### src/rtl/bt656_pkg.sv
// Shared definitions for the bt656_tx sequencing controller: register map,
// control/status bit positions, FSM encoding and pixel-period helper.
package bt656_pkg;

  // Register addresses
  localparam logic [1:0] ADDR_CTRL        = 2'd0;
  localparam logic [1:0] ADDR_FIRST_LINE  = 2'd1;
  localparam logic [1:0] ADDR_STATUS      = 2'd2;
  localparam logic [1:0] ADDR_FRAME_COUNT = 2'd3;

  // CTRL bit positions
  localparam int CTRL_EN_BIT = 0;
  localparam int CTRL_IL_BIT = 1;
  localparam int CTRL_FF_BIT = 2;

  // STATUS bit positions (state occupies [2:0])
  localparam int STATUS_FAULT_BIT = 3;
  localparam int STATUS_PEND_BIT  = 4;

  // FSM encoding, kept as plain constants so the STATUS field is stable
  localparam logic [2:0] ST_IDLE  = 3'd0;
  localparam logic [2:0] ST_ARM   = 3'd1;
  localparam logic [2:0] ST_RUN   = 3'd2;
  localparam logic [2:0] ST_DRAIN = 3'd3;
  localparam logic [2:0] ST_RESET = 3'd4;

  // CTRL shadow layout; packed so bit 0 is enable, matching the register
  typedef struct packed {
    logic first_field;
    logic interlace;
    logic enable;
  } ctrl_t;

  // Pixel period in sys cycles: next power of two above the clock ratio,
  // doubled so two periods always contain a full tx pixel clock edge.
  function automatic int pix_period(input int sys_clock, input int pixel_clock);
    return 1 << ($clog2(sys_clock / pixel_clock) + 1);
  endfunction

endpackage

### src/rtl/bt656_sync_edge.sv
// Two-flop synchroniser for an asynchronous level, plus rising-edge detect
// on the synchronised value.
module bt656_sync_edge (
  input  logic clk,
  input  logic rst_n,
  input  logic d,
  output logic sync,
  output logic rise
);

  logic meta_q, meta_d;
  logic sync_q, sync_d;
  logic prev_q, prev_d;

  // Shift the input through the metastability stage, sync stage and history
  always_comb begin
    meta_d = d;
    sync_d = meta_q;
    prev_d = sync_q;
  end

  // Synchroniser and edge-history flops
  always_ff @(posedge clk or negedge rst_n) begin
    if (!rst_n) begin
      meta_q <= 1'b0;
      sync_q <= 1'b0;
      prev_q <= 1'b0;
    end else begin
      meta_q <= meta_d;
      sync_q <= sync_d;
      prev_q <= prev_d;
    end
  end

  assign sync = sync_q;
  assign rise = sync_q & ~prev_q;

endmodule

### src/rtl/bt656_tx_ctrl.sv
// Sequencing/configuration controller for one bt656_tx instance. Holds the
// software-visible shadow registers, drives tx reset/start/mode, counts
// frames from the tx V/F flags and only reconfigures at frame boundaries.
module bt656_tx_ctrl
  import bt656_pkg::*;
#(
  parameter int SYS_CLOCK          = 50000000,
  parameter int PIXEL_CLOCK        = 12500000,
  parameter int RST_CYCLES         = 16,
  parameter int WDOG_FIELDS_CYCLES = 2000000
) (
  input  logic        i_SysClock,
  input  logic        i_ResetN,
  input  logic        i_WrEn,
  input  logic        i_RdEn,
  input  logic [1:0]  i_Addr,
  input  logic [31:0] i_WrData,
  output logic [31:0] o_RdData,
  output logic        o_RdValid,
  input  logic        i_Vsignal,
  input  logic        i_Fsignal,
  output logic        o_TxResetN,
  output logic        o_TxValid,
  output logic        o_InterlaceMode,
  output logic        o_FirstField,
  output logic [15:0] o_FirstLine,
  output logic        o_FrameTick,
  output logic        o_Fault
);

  localparam int PIX_PERIOD = pix_period(SYS_CLOCK, PIXEL_CLOCK);
  localparam int ARM_CYCLES = 2 * PIX_PERIOD;
  localparam int CNT_MAX    = (ARM_CYCLES > RST_CYCLES) ? ARM_CYCLES : RST_CYCLES;
  localparam int CNT_W      = $clog2(CNT_MAX + 1);
  localparam int WDOG_W     = $clog2(WDOG_FIELDS_CYCLES + 1);

  // Synchronised tx flags
  logic v_rise, f_sync;
  logic v_sync_unused, f_rise_unused;

  bt656_sync_edge u_sync_v (
    .clk   (i_SysClock),
    .rst_n (i_ResetN),
    .d     (i_Vsignal),
    .sync  (v_sync_unused),
    .rise  (v_rise)
  );

  bt656_sync_edge u_sync_f (
    .clk   (i_SysClock),
    .rst_n (i_ResetN),
    .d     (i_Fsignal),
    .sync  (f_sync),
    .rise  (f_rise_unused)
  );

  // State and counters
  logic [2:0]        state_q, state_d;
  logic [CNT_W-1:0]  cnt_q, cnt_d;
  logic [WDOG_W-1:0] wdog_q, wdog_d;
  logic              fault_q, fault_d;
  logic              pend_q, pend_d;
  logic [31:0]       frame_cnt_q, frame_cnt_d;
  logic              tick_q, tick_d;

  // Shadow registers
  ctrl_t             ctrl_q, ctrl_d;
  logic [15:0]       first_line_q, first_line_d;

  // Applied tx configuration and tx control
  logic              il_q, il_d;
  logic              ff_q, ff_d;
  logic [15:0]       fl_q, fl_d;
  logic              txrst_q, txrst_d;
  logic              txvalid_q, txvalid_d;

  // Read port
  logic [31:0]       rd_data_q, rd_data_d;
  logic              rd_valid_q, rd_valid_d;

  // Decoded bus strobes and events
  logic  wr_ctrl, wr_fl, wr_status, wr_fcnt;
  ctrl_t ctrl_wr_val;
  logic  cfg_change;
  logic  active;
  logic  frame_end;
  logic  wdog_expire;
  logic  unused_wr_bits;

  assign wr_ctrl     = i_WrEn && (i_Addr == ADDR_CTRL);
  assign wr_fl       = i_WrEn && (i_Addr == ADDR_FIRST_LINE);
  assign wr_status   = i_WrEn && (i_Addr == ADDR_STATUS);
  assign wr_fcnt     = i_WrEn && (i_Addr == ADDR_FRAME_COUNT);
  assign ctrl_wr_val = ctrl_t'(i_WrData[2:0]);
  assign cfg_change  = (wr_ctrl && (ctrl_wr_val != ctrl_q)) ||
                       (wr_fl && (i_WrData[15:0] != first_line_q));
  assign active      = (state_q == ST_RUN) || (state_q == ST_DRAIN);
  // The tx runs in the applied mode, so frame detection follows il_q
  assign frame_end   = v_rise && (il_q ? f_sync : 1'b1);
  assign wdog_expire = active && !v_rise &&
                       (wdog_q == WDOG_W'(WDOG_FIELDS_CYCLES - 1));
  assign unused_wr_bits = ^i_WrData[31:16];

  // Shadow registers, fault flag, frame counter and read data
  always_comb begin
    ctrl_d       = ctrl_q;
    first_line_d = first_line_q;
    if (wr_ctrl) ctrl_d = ctrl_wr_val;
    if (wr_fl)   first_line_d = i_WrData[15:0];

    fault_d = fault_q;
    if (wr_status && i_WrData[STATUS_FAULT_BIT]) fault_d = 1'b0;
    if (wdog_expire) fault_d = 1'b1;

    tick_d      = active && frame_end;
    frame_cnt_d = frame_cnt_q;
    if (active && frame_end) frame_cnt_d = frame_cnt_q + 32'd1;
    if (wr_fcnt) frame_cnt_d = 32'd0;

    wdog_d = (!active || v_rise) ? '0 : wdog_q + WDOG_W'(1);

    rd_valid_d = i_RdEn;
    rd_data_d  = 32'd0;
    if (i_RdEn) begin
      case (i_Addr)
        ADDR_CTRL:        rd_data_d = {29'd0, ctrl_q};
        ADDR_FIRST_LINE:  rd_data_d = {16'd0, first_line_q};
        ADDR_STATUS:      rd_data_d = {27'd0, pend_q, fault_q, state_q};
        default:          rd_data_d = frame_cnt_q;
      endcase
    end
  end

  // Sequencing FSM: ARM/RESET timing, drain to frame end, watchdog abort
  always_comb begin
    state_d = state_q;
    cnt_d   = '0;
    pend_d  = pend_q;
    case (state_q)
      ST_IDLE: begin
        if (ctrl_q.enable && !fault_q) state_d = ST_ARM;
      end
      ST_ARM: begin
        if (cnt_q == CNT_W'(ARM_CYCLES - 1)) state_d = ST_RUN;
        else cnt_d = cnt_q + CNT_W'(1);
      end
      ST_RUN: begin
        if (wdog_expire) begin
          state_d = ST_RESET;
        end else if (cfg_change || !ctrl_q.enable) begin
          state_d = ST_DRAIN;
          pend_d  = 1'b1;
        end
      end
      ST_DRAIN: begin
        if (wdog_expire || frame_end) state_d = ST_RESET;
      end
      ST_RESET: begin
        if (cnt_q == CNT_W'(RST_CYCLES - 1)) begin
          pend_d  = 1'b0;
          state_d = (ctrl_q.enable && !fault_q) ? ST_ARM : ST_IDLE;
        end else begin
          cnt_d = cnt_q + CNT_W'(1);
        end
      end
      default: state_d = ST_IDLE;
    endcase

    // Registered tx controls track the next state so they are glitch-free
    txrst_d   = (state_d == ST_ARM) || (state_d == ST_RUN) || (state_d == ST_DRAIN);
    txvalid_d = (state_d == ST_ARM);

    il_d = il_q;
    ff_d = ff_q;
    fl_d = fl_q;
    if (state_q == ST_ARM) begin
      il_d = ctrl_q.interlace;
      ff_d = ctrl_q.first_field;
      fl_d = first_line_q;
    end
  end

  // All controller state, asynchronously cleared
  always_ff @(posedge i_SysClock or negedge i_ResetN) begin
    if (!i_ResetN) begin
      state_q      <= ST_IDLE;
      cnt_q        <= '0;
      wdog_q       <= '0;
      fault_q      <= 1'b0;
      pend_q       <= 1'b0;
      frame_cnt_q  <= 32'd0;
      tick_q       <= 1'b0;
      ctrl_q       <= '0;
      first_line_q <= 16'd0;
      il_q         <= 1'b0;
      ff_q         <= 1'b0;
      fl_q         <= 16'd0;
      txrst_q      <= 1'b0;
      txvalid_q    <= 1'b0;
      rd_data_q    <= 32'd0;
      rd_valid_q   <= 1'b0;
    end else begin
      state_q      <= state_d;
      cnt_q        <= cnt_d;
      wdog_q       <= wdog_d;
      fault_q      <= fault_d;
      pend_q       <= pend_d;
      frame_cnt_q  <= frame_cnt_d;
      tick_q       <= tick_d;
      ctrl_q       <= ctrl_d;
      first_line_q <= first_line_d;
      il_q         <= il_d;
      ff_q         <= ff_d;
      fl_q         <= fl_d;
      txrst_q      <= txrst_d;
      txvalid_q    <= txvalid_d;
      rd_data_q    <= rd_data_d;
      rd_valid_q   <= rd_valid_d;
    end
  end

  assign o_RdData        = rd_data_q;
  assign o_RdValid       = rd_valid_q;
  assign o_TxResetN      = txrst_q;
  assign o_TxValid       = txvalid_q;
  assign o_InterlaceMode = il_q;
  assign o_FirstField    = ff_q;
  assign o_FirstLine     = fl_q;
  assign o_FrameTick     = tick_q;
  assign o_Fault         = fault_q;

endmodule

### config.mk
export PLATFORM = asap7
export DESIGN_NAME = bt656_tx_ctrl
export DESIGN_NICKNAME = d
export VERILOG_FILES = /design/src/rtl/bt656_pkg.sv /design/src/rtl/bt656_sync_edge.sv /design/src/rtl/bt656_tx_ctrl.sv
export SDC_FILE = /design/constraint.sdc
export NUM_CORES = 1
export LEC_CHECK = 0
export BUFFER_PORTS_ARGS = -buffer_cell BUFx3_ASAP7_75t_R
export CORE_MARGIN = 1.2
export CORE_UTILIZATION = 45
export CORNER = BC
export CTS_BUF_LIST = BUFx8_ASAP7_75t_R
export DETAILED_ROUTE_END_ITERATION = 7
export PLACE_DENSITY = 0.62
export SKIP_CTS_REPAIR_TIMING = 1
export SKIP_LAST_GASP = 1
export SLEW_MARGIN = 20
export SYNTH_ARGS = -nofsm -noshare
export SYNTH_HDL_FRONTEND = slang
export SYNTH_SLANG_ARGS = --single-unit
### constraint.sdc
# times in ps, capacitances in fF
create_clock -name i_SysClock -period 250 [get_ports i_SysClock]
set_input_delay 37.5 -clock i_SysClock [delete_from_list [all_inputs] [get_ports i_SysClock]]
set_output_delay 37.5 -clock i_SysClock [all_outputs]
set_load 5 [all_outputs]
== Word level (Yosys, flattened, before mapping) ==
Index checks and enable logic that the tools add are counted.

* Register bits: 141
* Output and inout bits: 55

* $add $sub $neg: 3
* Eq/ne operators: 17
* Mux-type cells: 22
* Bitwise operators: 2
* Reduce and logical (&&, ||, !) cells: 30

{| class="wikitable"
|+ Operator list
! operator !! number
|-
| $mux W32 || 3
|-
| $pmux W32 S3 || 1
|-
| $add A32 B1 Y32 const B || 1
|-
| $add A21 B1 Y21 const B || 1
|-
| $eq A21 B21 Y1 const B || 1
|-
| $mux W21 || 1
|-
| $mux W3 || 6
|-
| $ne A16 B16 Y1 || 1
|-
| $pmux W3 S5 || 1
|-
| $eq A3 B2 Y1 const B || 4
|-
| $logic_and A1 B1 Y1 || 12
|-
| $mux W5 || 2
|-
| $logic_or A1 B1 Y1 || 7
|-
| $mux W1 || 7
|-
| $eq A3 B1 Y1 const B || 2
|-
| $reduce_bool A2 Y1 || 3
|-
| $add A5 B1 Y5 const B || 1
|-
| $eq A5 B4 Y1 const B || 1
|-
| $eq A2 B2 Y1 const B || 2
|-
| $logic_not A1 Y1 || 4
|-
| $ne A2 B2 Y1 const B || 2
|-
| $reduce_and A4 Y1 || 1
|-
| $eq A3 B3 Y1 const B || 1
|-
| $logic_not A3 Y1 || 1
|-
| 8 further kinds || 8
|}

== Longest topological paths before layout ==
Gate-level depths: netlist (run 1).

* Depth after elaboration: 11
* Mapped depth: 8
* Depth with buffers taken out: 5

== Modules after synthesis ==
From an unflattened synthesis (run 1), not the netlist that was laid out.

* Cell total of the unflattened synthesis: 630
* Area total of the unflattened synthesis: 99.159 um^2

{| class="wikitable"
|+ Modules (own cells, without submodules)
! module !! instances !! cells an instance !! area each (um^2)
|-
| bt656_tx_ctrl || 1 || 616 || 96.272
|-
| bt656_sync_edge || 2 || 7 || 1.443
|}

== Worst setup path before layout (run 1) ==
OpenSTA, ideal clock, no wires.

* Path type: reg-to-reg
* From: reg wdog_q[0]
* To: reg wdog_q[17]
* Setup time: 14.6 ps
* Arrival: 221.2 ps
* Data required time: 235.4 ps
* Path slack: 14.2 ps
* Cell stages (with the launch flop): 6
* Buffers on the path: 0
* Period minus slack after synthesis: 235.8 ps
* Cell sequence: DFFASRHQNx1 OR5x1 OR5x1 OR4x1 XOR2x2 AND2x2

* Word-level cells in the longest chain between the ends: 2

{| class="wikitable"
|+ Ends and longest elaborated chain
! what !! line !! text
|-
| from (decl) || bt656_tx_ctrl.sv:60 || <nowiki>logic [WDOG_W-1:0] wdog_q, wdog_d;</nowiki>
|-
| from (signal assigned) || bt656_tx_ctrl.sv:205 || <nowiki>wdog_q <= wdog_d;</nowiki>
|-
| $add A21 B1 Y21 || bt656_tx_ctrl.sv:120 || <nowiki>wdog_d = (!active || v_rise) ? '0 : wdog_q + WDOG_W'(1);</nowiki>
|-
| $mux W21 || bt656_tx_ctrl.sv:120 ||
|-
| via wdog_d[17] || bt656_tx_ctrl.sv:60 ||
|}

The timed path passes the listed nets, and every way through them passes these cells.
A chain may end at the register's enable or synchronous reset.

== Worst setup path in the final report (run 1) ==
* From: reg frame_cnt_q[3]
* To: reg frame_cnt_q[26]

* Word-level cells in the longest chain between the ends: 3

{| class="wikitable"
|+ Ends and longest elaborated chain
! what !! line !! text
|-
| from (decl) || bt656_tx_ctrl.sv:63 || <nowiki>logic [31:0] frame_cnt_q, frame_cnt_d;</nowiki>
|-
| from (signal assigned) || bt656_tx_ctrl.sv:208 || <nowiki>frame_cnt_q <= frame_cnt_d;</nowiki>
|-
| $add A32 B1 Y32 || bt656_tx_ctrl.sv:117 || <nowiki>if (active && frame_end) frame_cnt_d = frame_cnt_q + 32'd1;</nowiki>
|-
| $mux W32 || bt656_tx_ctrl.sv:117 ||
|-
| $mux W32 || bt656_tx_ctrl.sv:118 || <nowiki>if (wr_fcnt) frame_cnt_d = 32'd0;</nowiki>
|}

No other way between the ends. The select of a mux whose other input is x is not followed.

==> results.txt, run 1 <==
The share of synthesized cell area in and, or, nand and nor gates came out at 22.7%. The number of top-level pins is 95. Setup violations remaining at the end of the flow were counted as 0. The highest achievable clock rate is 4340 MHz. The startpoint-to-endpoint class of the critical path is register to register. The total power after layout came out at 2.32 mW. The share of synthesized registers carrying an async set or reset came out at 100%. STA classifies the critical path endpoint as a register.

After synthesis, the mean cell area works out to 0.152 um2. The floorplan step defined a core boundary enclosing 223 um2. Counting flops and latches in the post-synthesis netlist gives 141. After routing, the total negative slack on setup checks comes to 0 ps. The via count of the first global-routing pass is 6510. The arrival time reported for the critical path endpoint came out at 264 ps. The xor and xnor area share after synthesis came out at 4.55%. Setup repair after global routing left no endpoint under its margin. The total wire length came out at 1940 um. Compared with the post-synthesis result, the final layout area differs by 21.9%.

Along the worst path, the maximum fanout reaches 7. The number of cells in the finished layout apart from fillers came out at 1050. On the worst path, the slowest cell contributes a delay of 51 ps. The leakage power figure came out at 60.3 nW. The total die area is 306 um2. The synthesized netlist devotes 0% of its cell area to adder and majority cells. In this run, distinct cell masters in the synthesized netlist total 33. Headroom to the max-slew limit came out at 68.1%. The clock-pin slew of the registers on the worst-case setup and hold paths is 14 ps. The routed design could run at a clock period as short as 230 ps. The most used flip-flop cell after synthesis is DFFASRHQNx1_ASAP7_75t_R. Yosys attributes the largest share of cell area to DFFASRHQNx1_ASAP7_75t_R (52%), INVx1_ASAP7_75t_R (4.3%), NOR2x1_ASAP7_75t_R (3.8%), AND3x1_ASAP7_75t_R (3.6%), NAND2x1_ASAP7_75t_R (3.6%). TritonCTS built the clock tree. The final design utilization came out at 56.1%. The final number of hold-violating endpoints is 0. The worst hold margin is 0.797 ps.

The final antenna diode count is 0. The count of standard-cell rows came out at 55. The total instance count after detailed placement came out at 1008. Buffers placed on the I/O ports in this run total 78. The worst clock skew is 4.35 ps.

The total number of clock tree sinks came out at 141. The min-delay analysis places its worst path in the category input port to asynchronous set/reset pin. The share of the synthesized area in the top cell type is 52.1%.

The vertical extent of the die is 17.5 um. The number of nets in the finished design is 967. For this run, the number of Yosys warnings is 1. The total via count in the routed design came out at 6880.

The largest net degree at the start of global routing is 42. The library cells used most frequently in the layout, excluding fill and tap cells, are DFFASRHQNx1_ASAP7_75t_R (141), TIEHIx1_ASAP7_75t_R (141), BUFx3_ASAP7_75t_R (110), INVx1_ASAP7_75t_R (100), NOR2x1_ASAP7_75t_R (45). The post-detailed-route count of antenna-violating nets came out at 0. The part of the Yosys area used for sequential elements is 52.1%. In this run the power density over the cells is 18500 nW/um2.

The post-detailed-route wirelength per cell is 1.85 um. The worst path meets setup with 19.6 ps of slack. For this run, the detailed router's first-pass iteration total came to 3. Clock latency on the worst-skew pair, taken at its later pin, is 49 ps. The total routing usage reported by global routing is 7.91%.

The routability-driven placement congestion ratio came out at 0.566. The cell that appears most often on the critical path is OR4x2_ASAP7_75t_R. The maximum count of clock buffers along a single path came out at 2. The remaining design rule violation count came out at 0. The number of buffers added by the clock tree synthesis step came out at 17. The root buffer cell chosen for the clock tree is BUFx8_ASAP7_75t_R. The required time at the worst-slack endpoint came out at 283 ps. The wire length of the first global-routing pass is 3160 um. The mean number of vias per cell came out at 6.55. After synthesis, the largest family of logic cells by area is simple AND/OR/NAND/NOR gates. The max-cap check violation count is 0. The detailed router finished its first iteration with 172 violations.

The total global routing overflow is 0. The initial core utilization is 46.0%. The largest individual stage delay along the critical path comes from the cell DFFASRHQNx1_ASAP7_75t_R. The number of instances in the synthesized netlist came out at 677. The final cell area excluding filler cells is 125 um2.

The worst setup slack before clock tree synthesis came out at 23.2 ps. The portion of the clock cycle consumed by the worst path in the final layout came out at 92.2%. The fraction of layout cells with a size suffix above 1 came out at 29.4%. Summed over all instances, the cell type with the most area after synthesis is DFFASRHQNx1_ASAP7_75t_R.

The final-report max-slew violation count is 0. The slew at the pin with the worst max-slew slack came out at 102 ps. The run finished with clean final reports. The maximum level of the CTS H-tree is 4. The synthesized-area fraction occupied by ao, oa, aoi and oai cells is 13.7%. The cell area reported after detailed placement came out at 120 um2. The die is 17.5 um wide.

The filler cells instantiated in the layout total 1168. The half-perimeter wire length after placement is 1450 um. VDD sags by at most 0.00589 V. In this run the cell area of the synthesized design comes to 103 um2. The critical path goes through OR4x2 -> OR4x2 -> OR4x1 -> OAI21x1 -> AND3x2. STA classifies the critical path startpoint as a register.
[synth_stat cells, drive strengths merged, types with 13 or more instances]
| library cell | n |
|---|---|
| INV | 100 |
| AO21 | 32 |
| DFFASRHQN | 141 |
| OR5 | 13 |
| XNOR2 | 23 |
| OAI21 | 25 |
| OR4 | 25 |
| OR2 | 15 |
| AND3 | 47 |
| BUF | 34 |
| OR3 | 36 |
| NOR2 | 45 |
| AND2 | 15 |
| OA21 | 30 |
| NAND2 | 42 |
[metal layers]
metal / part of all wire, % / GRT usage [%] / routed length, um / vias up
M1: - / - / - / 2617
M4: 8.8 / 2.90 / 171 / 55
M5: 2.0 / 1.74 / 39 / 0
M3: 51 / 16.3 / 998 / 335
M7: 0 / 0 / 0 / -
M6: 0 / 0 / 0 / 0
M2: 38 / 17.7 / 734 / 3873
[worst max-delay path: cells and delay by family, from the launching register on]
family	cells	cell delay (ps)
compound gates	1	17
flops	1	51
simple gates	4	146
[kinds of logic (layout without fill, tap and decap cells)]
group                  after synthesis  after routing
AND/OR/NAND/NOR                    250            250
AO/OA/AOI/OAI                      122            122
flip-flops                         141            141
XOR/XNOR                            29             29
other                                1            141
buffers and inverters              134            257
[sequential cells by signal, indices dropped and copies added, names as in the netlist, 3 cells and up]
name          count
frame_cnt_q      32
cnt_q             5
wdog_q           21
state_q           3
o_RdData         32
ctrl_q            3
first_line_q     16
o_FirstLine      16
[cell type report]
type,count,area (um2),share of cell area [%]
clock buffers,17,2.97,2.38
flip-flops and latches,141,53.5,42.7
clock inverters,15,1.76,1.41
tie cells,141,6.17,4.93
repair buffers,125,11.1,8.86
well taps,110,3.21,2.56
multi-input cells,401,42.1,33.6
inverters,100,4.37,3.50
[where the power goes]
part / total, mW / switching [mW] / internal, mW / leakage, nW
Clock: 0.714 / 0.369 / 0.345 / 3.60
Sequential: 0.820 / 0.0821 / 0.738 / 14.9
Combinational: 0.783 / 0.426 / 0.357 / 41.7
Total: 2.32 / 0.878 / 1.44 / 60.3
[path summary, 6_finish.rpt]
| path | startpoint | end | slack [ps] | depth (start not counted) |
|---|---|---|---|---|
| hold reg to reg | u_sync_f.meta_q$_DFF_PN0_ | u_sync_f.sync$_DFF_PN0_ | 30 | 1 |
| setup / recovery | frame_cnt_q[3]$_DFFE_PN0P_ | frame_cnt_q[26]$_DFFE_PN0P_ | 20 | 5 |
| max in group asynchronous | i_ResetN | frame_cnt_q[24]$_DFFE_PN0P_ | 172 | 2 |
| setup reg to reg | frame_cnt_q[3]$_DFFE_PN0P_ | frame_cnt_q[26]$_DFFE_PN0P_ | 20 | 5 |
| hold / removal | i_ResetN | o_FirstField$_DFFE_PN0P_ | 0.8 | 1 |
| min in group i_SysClock | i_WrData[8] | first_line_q[8]$_DFFE_PN0P_ | 2 | 2 |
(Power assumes the default switching activity.)
==> inputs of run 2 (changes only) <==
--- a/config.mk
+++ b/config.mk
@@ -5,12 +5,14 @@
 export SDC_FILE = /design/constraint.sdc
 export NUM_CORES = 1
 export LEC_CHECK = 0
+export ABC_AREA = 1
 export BUFFER_PORTS_ARGS = -buffer_cell BUFx3_ASAP7_75t_R
 export CORE_MARGIN = 1.2
 export CORE_UTILIZATION = 45
 export CORNER = BC
 export CTS_BUF_LIST = BUFx8_ASAP7_75t_R
 export DETAILED_ROUTE_END_ITERATION = 7
+export GPL_ROUTABILITY_DRIVEN = 0
 export PLACE_DENSITY = 0.62
 export SKIP_CTS_REPAIR_TIMING = 1
 export SKIP_LAST_GASP = 1
==> constraint.sdc (replaced) <==
# times in ps, capacitances in fF
create_clock -name i_SysClock -period 240 [get_ports i_SysClock]
set_input_delay 36 -clock i_SysClock [delete_from_list [all_inputs] [get_ports i_SysClock]]
set_output_delay 36 -clock i_SysClock [all_outputs]
set_load 5 [all_outputs]
==> run 2 against run 1 <==
Compared with the run above: worst hold slack better by 2.2 ps; die area grew 9.7%; clock power up 8.4%; critical path depth is 3 higher; sequential cell count stayed put; non-clock buffer count is 25 lower; design area rose by 8.1%; synthesized cell count is 24% higher; synthesized area is 11% higher; global-route usage is essentially flat; core utilization is 1.7 points lower; worst setup slack improved by 8.5 ps; critical path type unchanged.
==> results.txt, run 2 <==
The number of filler instances in the final layout is 1382. The total number of clock tree sinks is 141. The max-cap check violation count came out at 0. The total via count in the routed design came out at 7495. The most common cell after layout, fill and taps aside is INVx1_ASAP7_75t_R.

The clock-pin slew of the registers on the worst-case setup and hold paths is 15 ps. The core area came out at 249 um2. The count of standard-cell rows is 58. The M4 wire length came out at 128 um. In this run the power density over the cells is 17700 nW/um2.

In the synthesized netlist, the cells that appear most often are INVx1_ASAP7_75t_R (155), DFFASRHQNx1_ASAP7_75t_R (141), NOR2x1_ASAP7_75t_R (118). The register cell area after layout is 53.5 um2. The total global routing overflow is 0. The path with the worst hold slack has its endpoint at ctrl_q[2]$_DFFE_PN0P_. The total wire length came out at 2120 um.

The minimum setup slack among reg-to-reg paths is 28 ps. For this run, design rule violations remaining after detail routing come to 0. The worst hold path belongs to the class input port to register.

The flow ran to the end, and the final reports show no timing, DRC or antenna violations. Of all nets on the critical path, the largest fanout is 12. Synthesis inferred 141 register bits. The worst path meets setup with 28.1 ps of slack. The peak supply drop came out at 0.0106 V.

The final-report max-slew violation count is 0. OpenSTA, run right after detailed placement, puts the worst setup slack at 34.8 ps. The total routing usage reported by global routing came out at 7.91%.

The maximum count of clock buffers along a single path is 2. The mean number of vias per cell came out at 6.24. The part of the Yosys area used for sequential elements is 46.8%. Entering global routing, the biggest net connects 61 pins.

The number of I/O port buffers is 78. For the worst flop-to-flop path, the logic depth is 8. Of the available clock period, the critical path in the final layout requires 88.3%. For this run, the number of Yosys warnings is 1.

The number of nets in the finished design is 1112. The setup-violating endpoint count in the final report came out at 0. The root buffer cell is BUFx8_ASAP7_75t_R. Grouping stages by cell kind, the critical path spends the most delay in simple AND/OR/NAND/NOR gates.

The startpoint-to-endpoint class of the critical path is register to register. The area taken by multi-input logic gates came out at 51.4 um2. The number of search-and-repair iterations in the first detailed-routing pass came out at 4. Counting every instance in the synthesized netlist gives 838. The maximum single-stage delay on the critical path came out at 56 ps. The half-perimeter wire length after placement came out at 1580 um. The M2 wire length came out at 859 um.

Among all stages on the critical path, the largest delay is contributed by DFFASRHQNx1_ASAP7_75t_R. The final sum of negative setup slack came out at 0 ps. The slew at the pin with the worst max-slew slack is 100 ps. The share of synthesized registers carrying an async set or reset came out at 100%. The total die area is 336 um2. The most numerous cell type found on the critical path is NOR2x2_ASAP7_75t_R. Dividing the detail-routed wire length by the instance count gives 1.76 um. The vertical extent of the die came out at 18.3 um. The leakage power figure is 62.4 nW.

STA classifies the critical path endpoint as a register. The share of total power dissipated in the clock network is 32.4%. Together, buffers and inverters on the worst path number 2.

The initial core utilization came out at 45.9%. In the post-synthesis netlist, the biggest area contributors are DFFASRHQNx1_ASAP7_75t_R (47%), NOR2x1_ASAP7_75t_R (9.0%), NAND2x1_ASAP7_75t_R (7.0%), INVx1_ASAP7_75t_R (5.9%), AND3x1_ASAP7_75t_R (5.7%). The net load switching power is 0.907 mW. The switching share of power is 37.9%. The cell area reported after detailed placement is 130 um2. The mapped netlist covers 114 um2. The post-route minimum period came out at 212 ps. DFFASRHQNx1_ASAP7_75t_R takes more of the synthesized area than any other cell.

The worst setup path is launched from a register. The logic gate share of total power came out at 31.5%. The arrival time reported for the critical path endpoint is 246 ps. The top cell types in the final layout, fill and taps aside, are INVx1_ASAP7_75t_R (156), DFFASRHQNx1_ASAP7_75t_R (141), TIEHIx1_ASAP7_75t_R (141), NOR2x1_ASAP7_75t_R (118), NAND2x1_ASAP7_75t_R (92). The fraction of layout cells with a size suffix above 1 is 19.7%. The CTS tree is done. The H-tree was split into 4 levels. The number of buffers added by the clock tree synthesis step came out at 17. Pin placement for this block handled 95 I/O pins. The worst clock skew is 4.20 ps. The power share of the sequential group came out at 36.1%. The start point of the worst hold path is i_WrData[2]. The total length of routed M3 wires is 1060 um. The share of synthesized area in the top cell type comes to 46.8%. In this run the remaining antenna-violating nets after routing total 0. The final number of hold-violating endpoints came out at 0. The highest achievable clock rate is 4720 MHz. At the later pin of the worst-skew pair, clock insertion delay measures 49 ps.

Yosys instantiated no cell more often than INVx1_ASAP7_75t_R. The worst hold margin came out at 2.95 ps. The via count of the first global-routing pass is 6992. For this run, the leading register cell type out of synthesis is DFFASRHQNx1_ASAP7_75t_R. The wire length of the first global-routing pass is 3480 um. From left edge to right edge, the die measures 18.3 um. The final antenna diode count is 0. In this run, distinct cell masters in the synthesized netlist total 36. Setup repair after global routing left no endpoint under its margin.

The post-synthesis average cell area came out at 0.136 um2. The worst register-to-register path ends at frame_cnt_q[21]$_DFFE_PN0P_. After routing the design area is 135 um2. The worst relative slew slack came out at 68.8%. The area overhead of the layout relative to synthesis came out at 18.5%. The hold-critical path depth is 2. The critical path goes through NOR2x2 -> INVx2 -> OAI21x1 -> BUFx6f -> NAND2x2 -> NOR2x1 -> AND2x2 -> NOR2x2. In this run the critical register-to-register path is launched from state_q[1]$_DFF_PN0_.

In this run, the number of DRC markers left after iteration 0 of detailed routing was 129. The cell-internal power is 1.48 mW. For the worst setup path, the data required time is 274 ps.
## run 2: cell types whose count changed in the layout (fill, tap and decap cells not counted), sizes merged, moves of 15 or more
cell   delta
AND3     +29
OR3      -35
INV      +60
OR4      -21
OR2      -15
NOR2     +85
NAND2    +60
AO21     +24
BUF      -22
## run 2: worst max-delay path by stage
stage | slack (ps) | to | startpoint | cells after the start
2_1_floorplan | 50 | frame_cnt_q[21]$_DFFE_PN0P_ | frame_cnt_q[11]$_DFFE_PN0P_ | 9
3_3_place_gp | 35 | frame_cnt_q[21]$_DFFE_PN0P_ | state_q[1]$_DFF_PN0_ | 8
3_5_place_dp | 35 | frame_cnt_q[21]$_DFFE_PN0P_ | state_q[1]$_DFF_PN0_ | 8
4_1_cts | 30 | frame_cnt_q[16]$_DFFE_PN0P_ | state_q[1]$_DFF_PN0_ | 6
5_1_grt | 20 | frame_cnt_q[16]$_DFFE_PN0P_ | state_q[1]$_DFF_PN0_ | 6
6_report | 28 | frame_cnt_q[21]$_DFFE_PN0P_ | state_q[1]$_DFF_PN0_ | 8
## run 2: final cells by class
class	instances	share of cell area, %
timing repair buffer	100	6.56
inverter	162	5.33
clock buffer	20	2.59
tap	116	2.50
multi-input combinational	509	38.0
sequential	141	39.5
clock inverter	12	0.927
tie	141	4.56
## run 2: power by group through the flow
| stage | registers, mW | clock network (mW) | logic [mW] |
|---|---|---|---|
| after floorplan | 0.868 | 0 | 0.580 |
| after global placement | 0.877 | 0 | 0.751 |
| after detailed placement | 0.879 | 0 | 0.753 |
| after CTS | 0.865 | 0.784 | 0.755 |
| after global routing | 0.872 | 0.811 | 0.792 |
| final | 0.863 | 0.774 | 0.753 |
## run 2: metrics by stage
step	util, %	power (mW)	instances
3_5_place_dp	52.3	1.63	1162
4_1_cts	54.2	2.40	1194
2_1_floorplan	-	1.45	978
6_report	54.4	2.39	1201
5_1_grt	54.4	2.47	1201
3_3_place_gp	52.3	1.63	1162
## run 2: per-layer routing
layer	track usage [%]	up-vias	share of wire (%)
M1	-	2945	-
M5	1.97	0	3.1
M2	18.6	4181	41
M6	0	0	0
M7	0	-	0
M3	16.0	299	50
M4	2.08	70	6.0
## run 2: cell families (layout without fill, tap and decap cells)
kind of cell / count (synthesis) / count (layout) / synth area share (%)
AND/OR/NAND/NOR: 349 / 349 / 29.3
AO/OA/AOI/OAI: 140 / 140 / 12.9
flip-flops: 141 / 141 / 46.8
buffers and inverters: 187 / 294 / 8.12
XOR/XNOR: 20 / 20 / 2.82
other: 1 / 141 / 0.0383
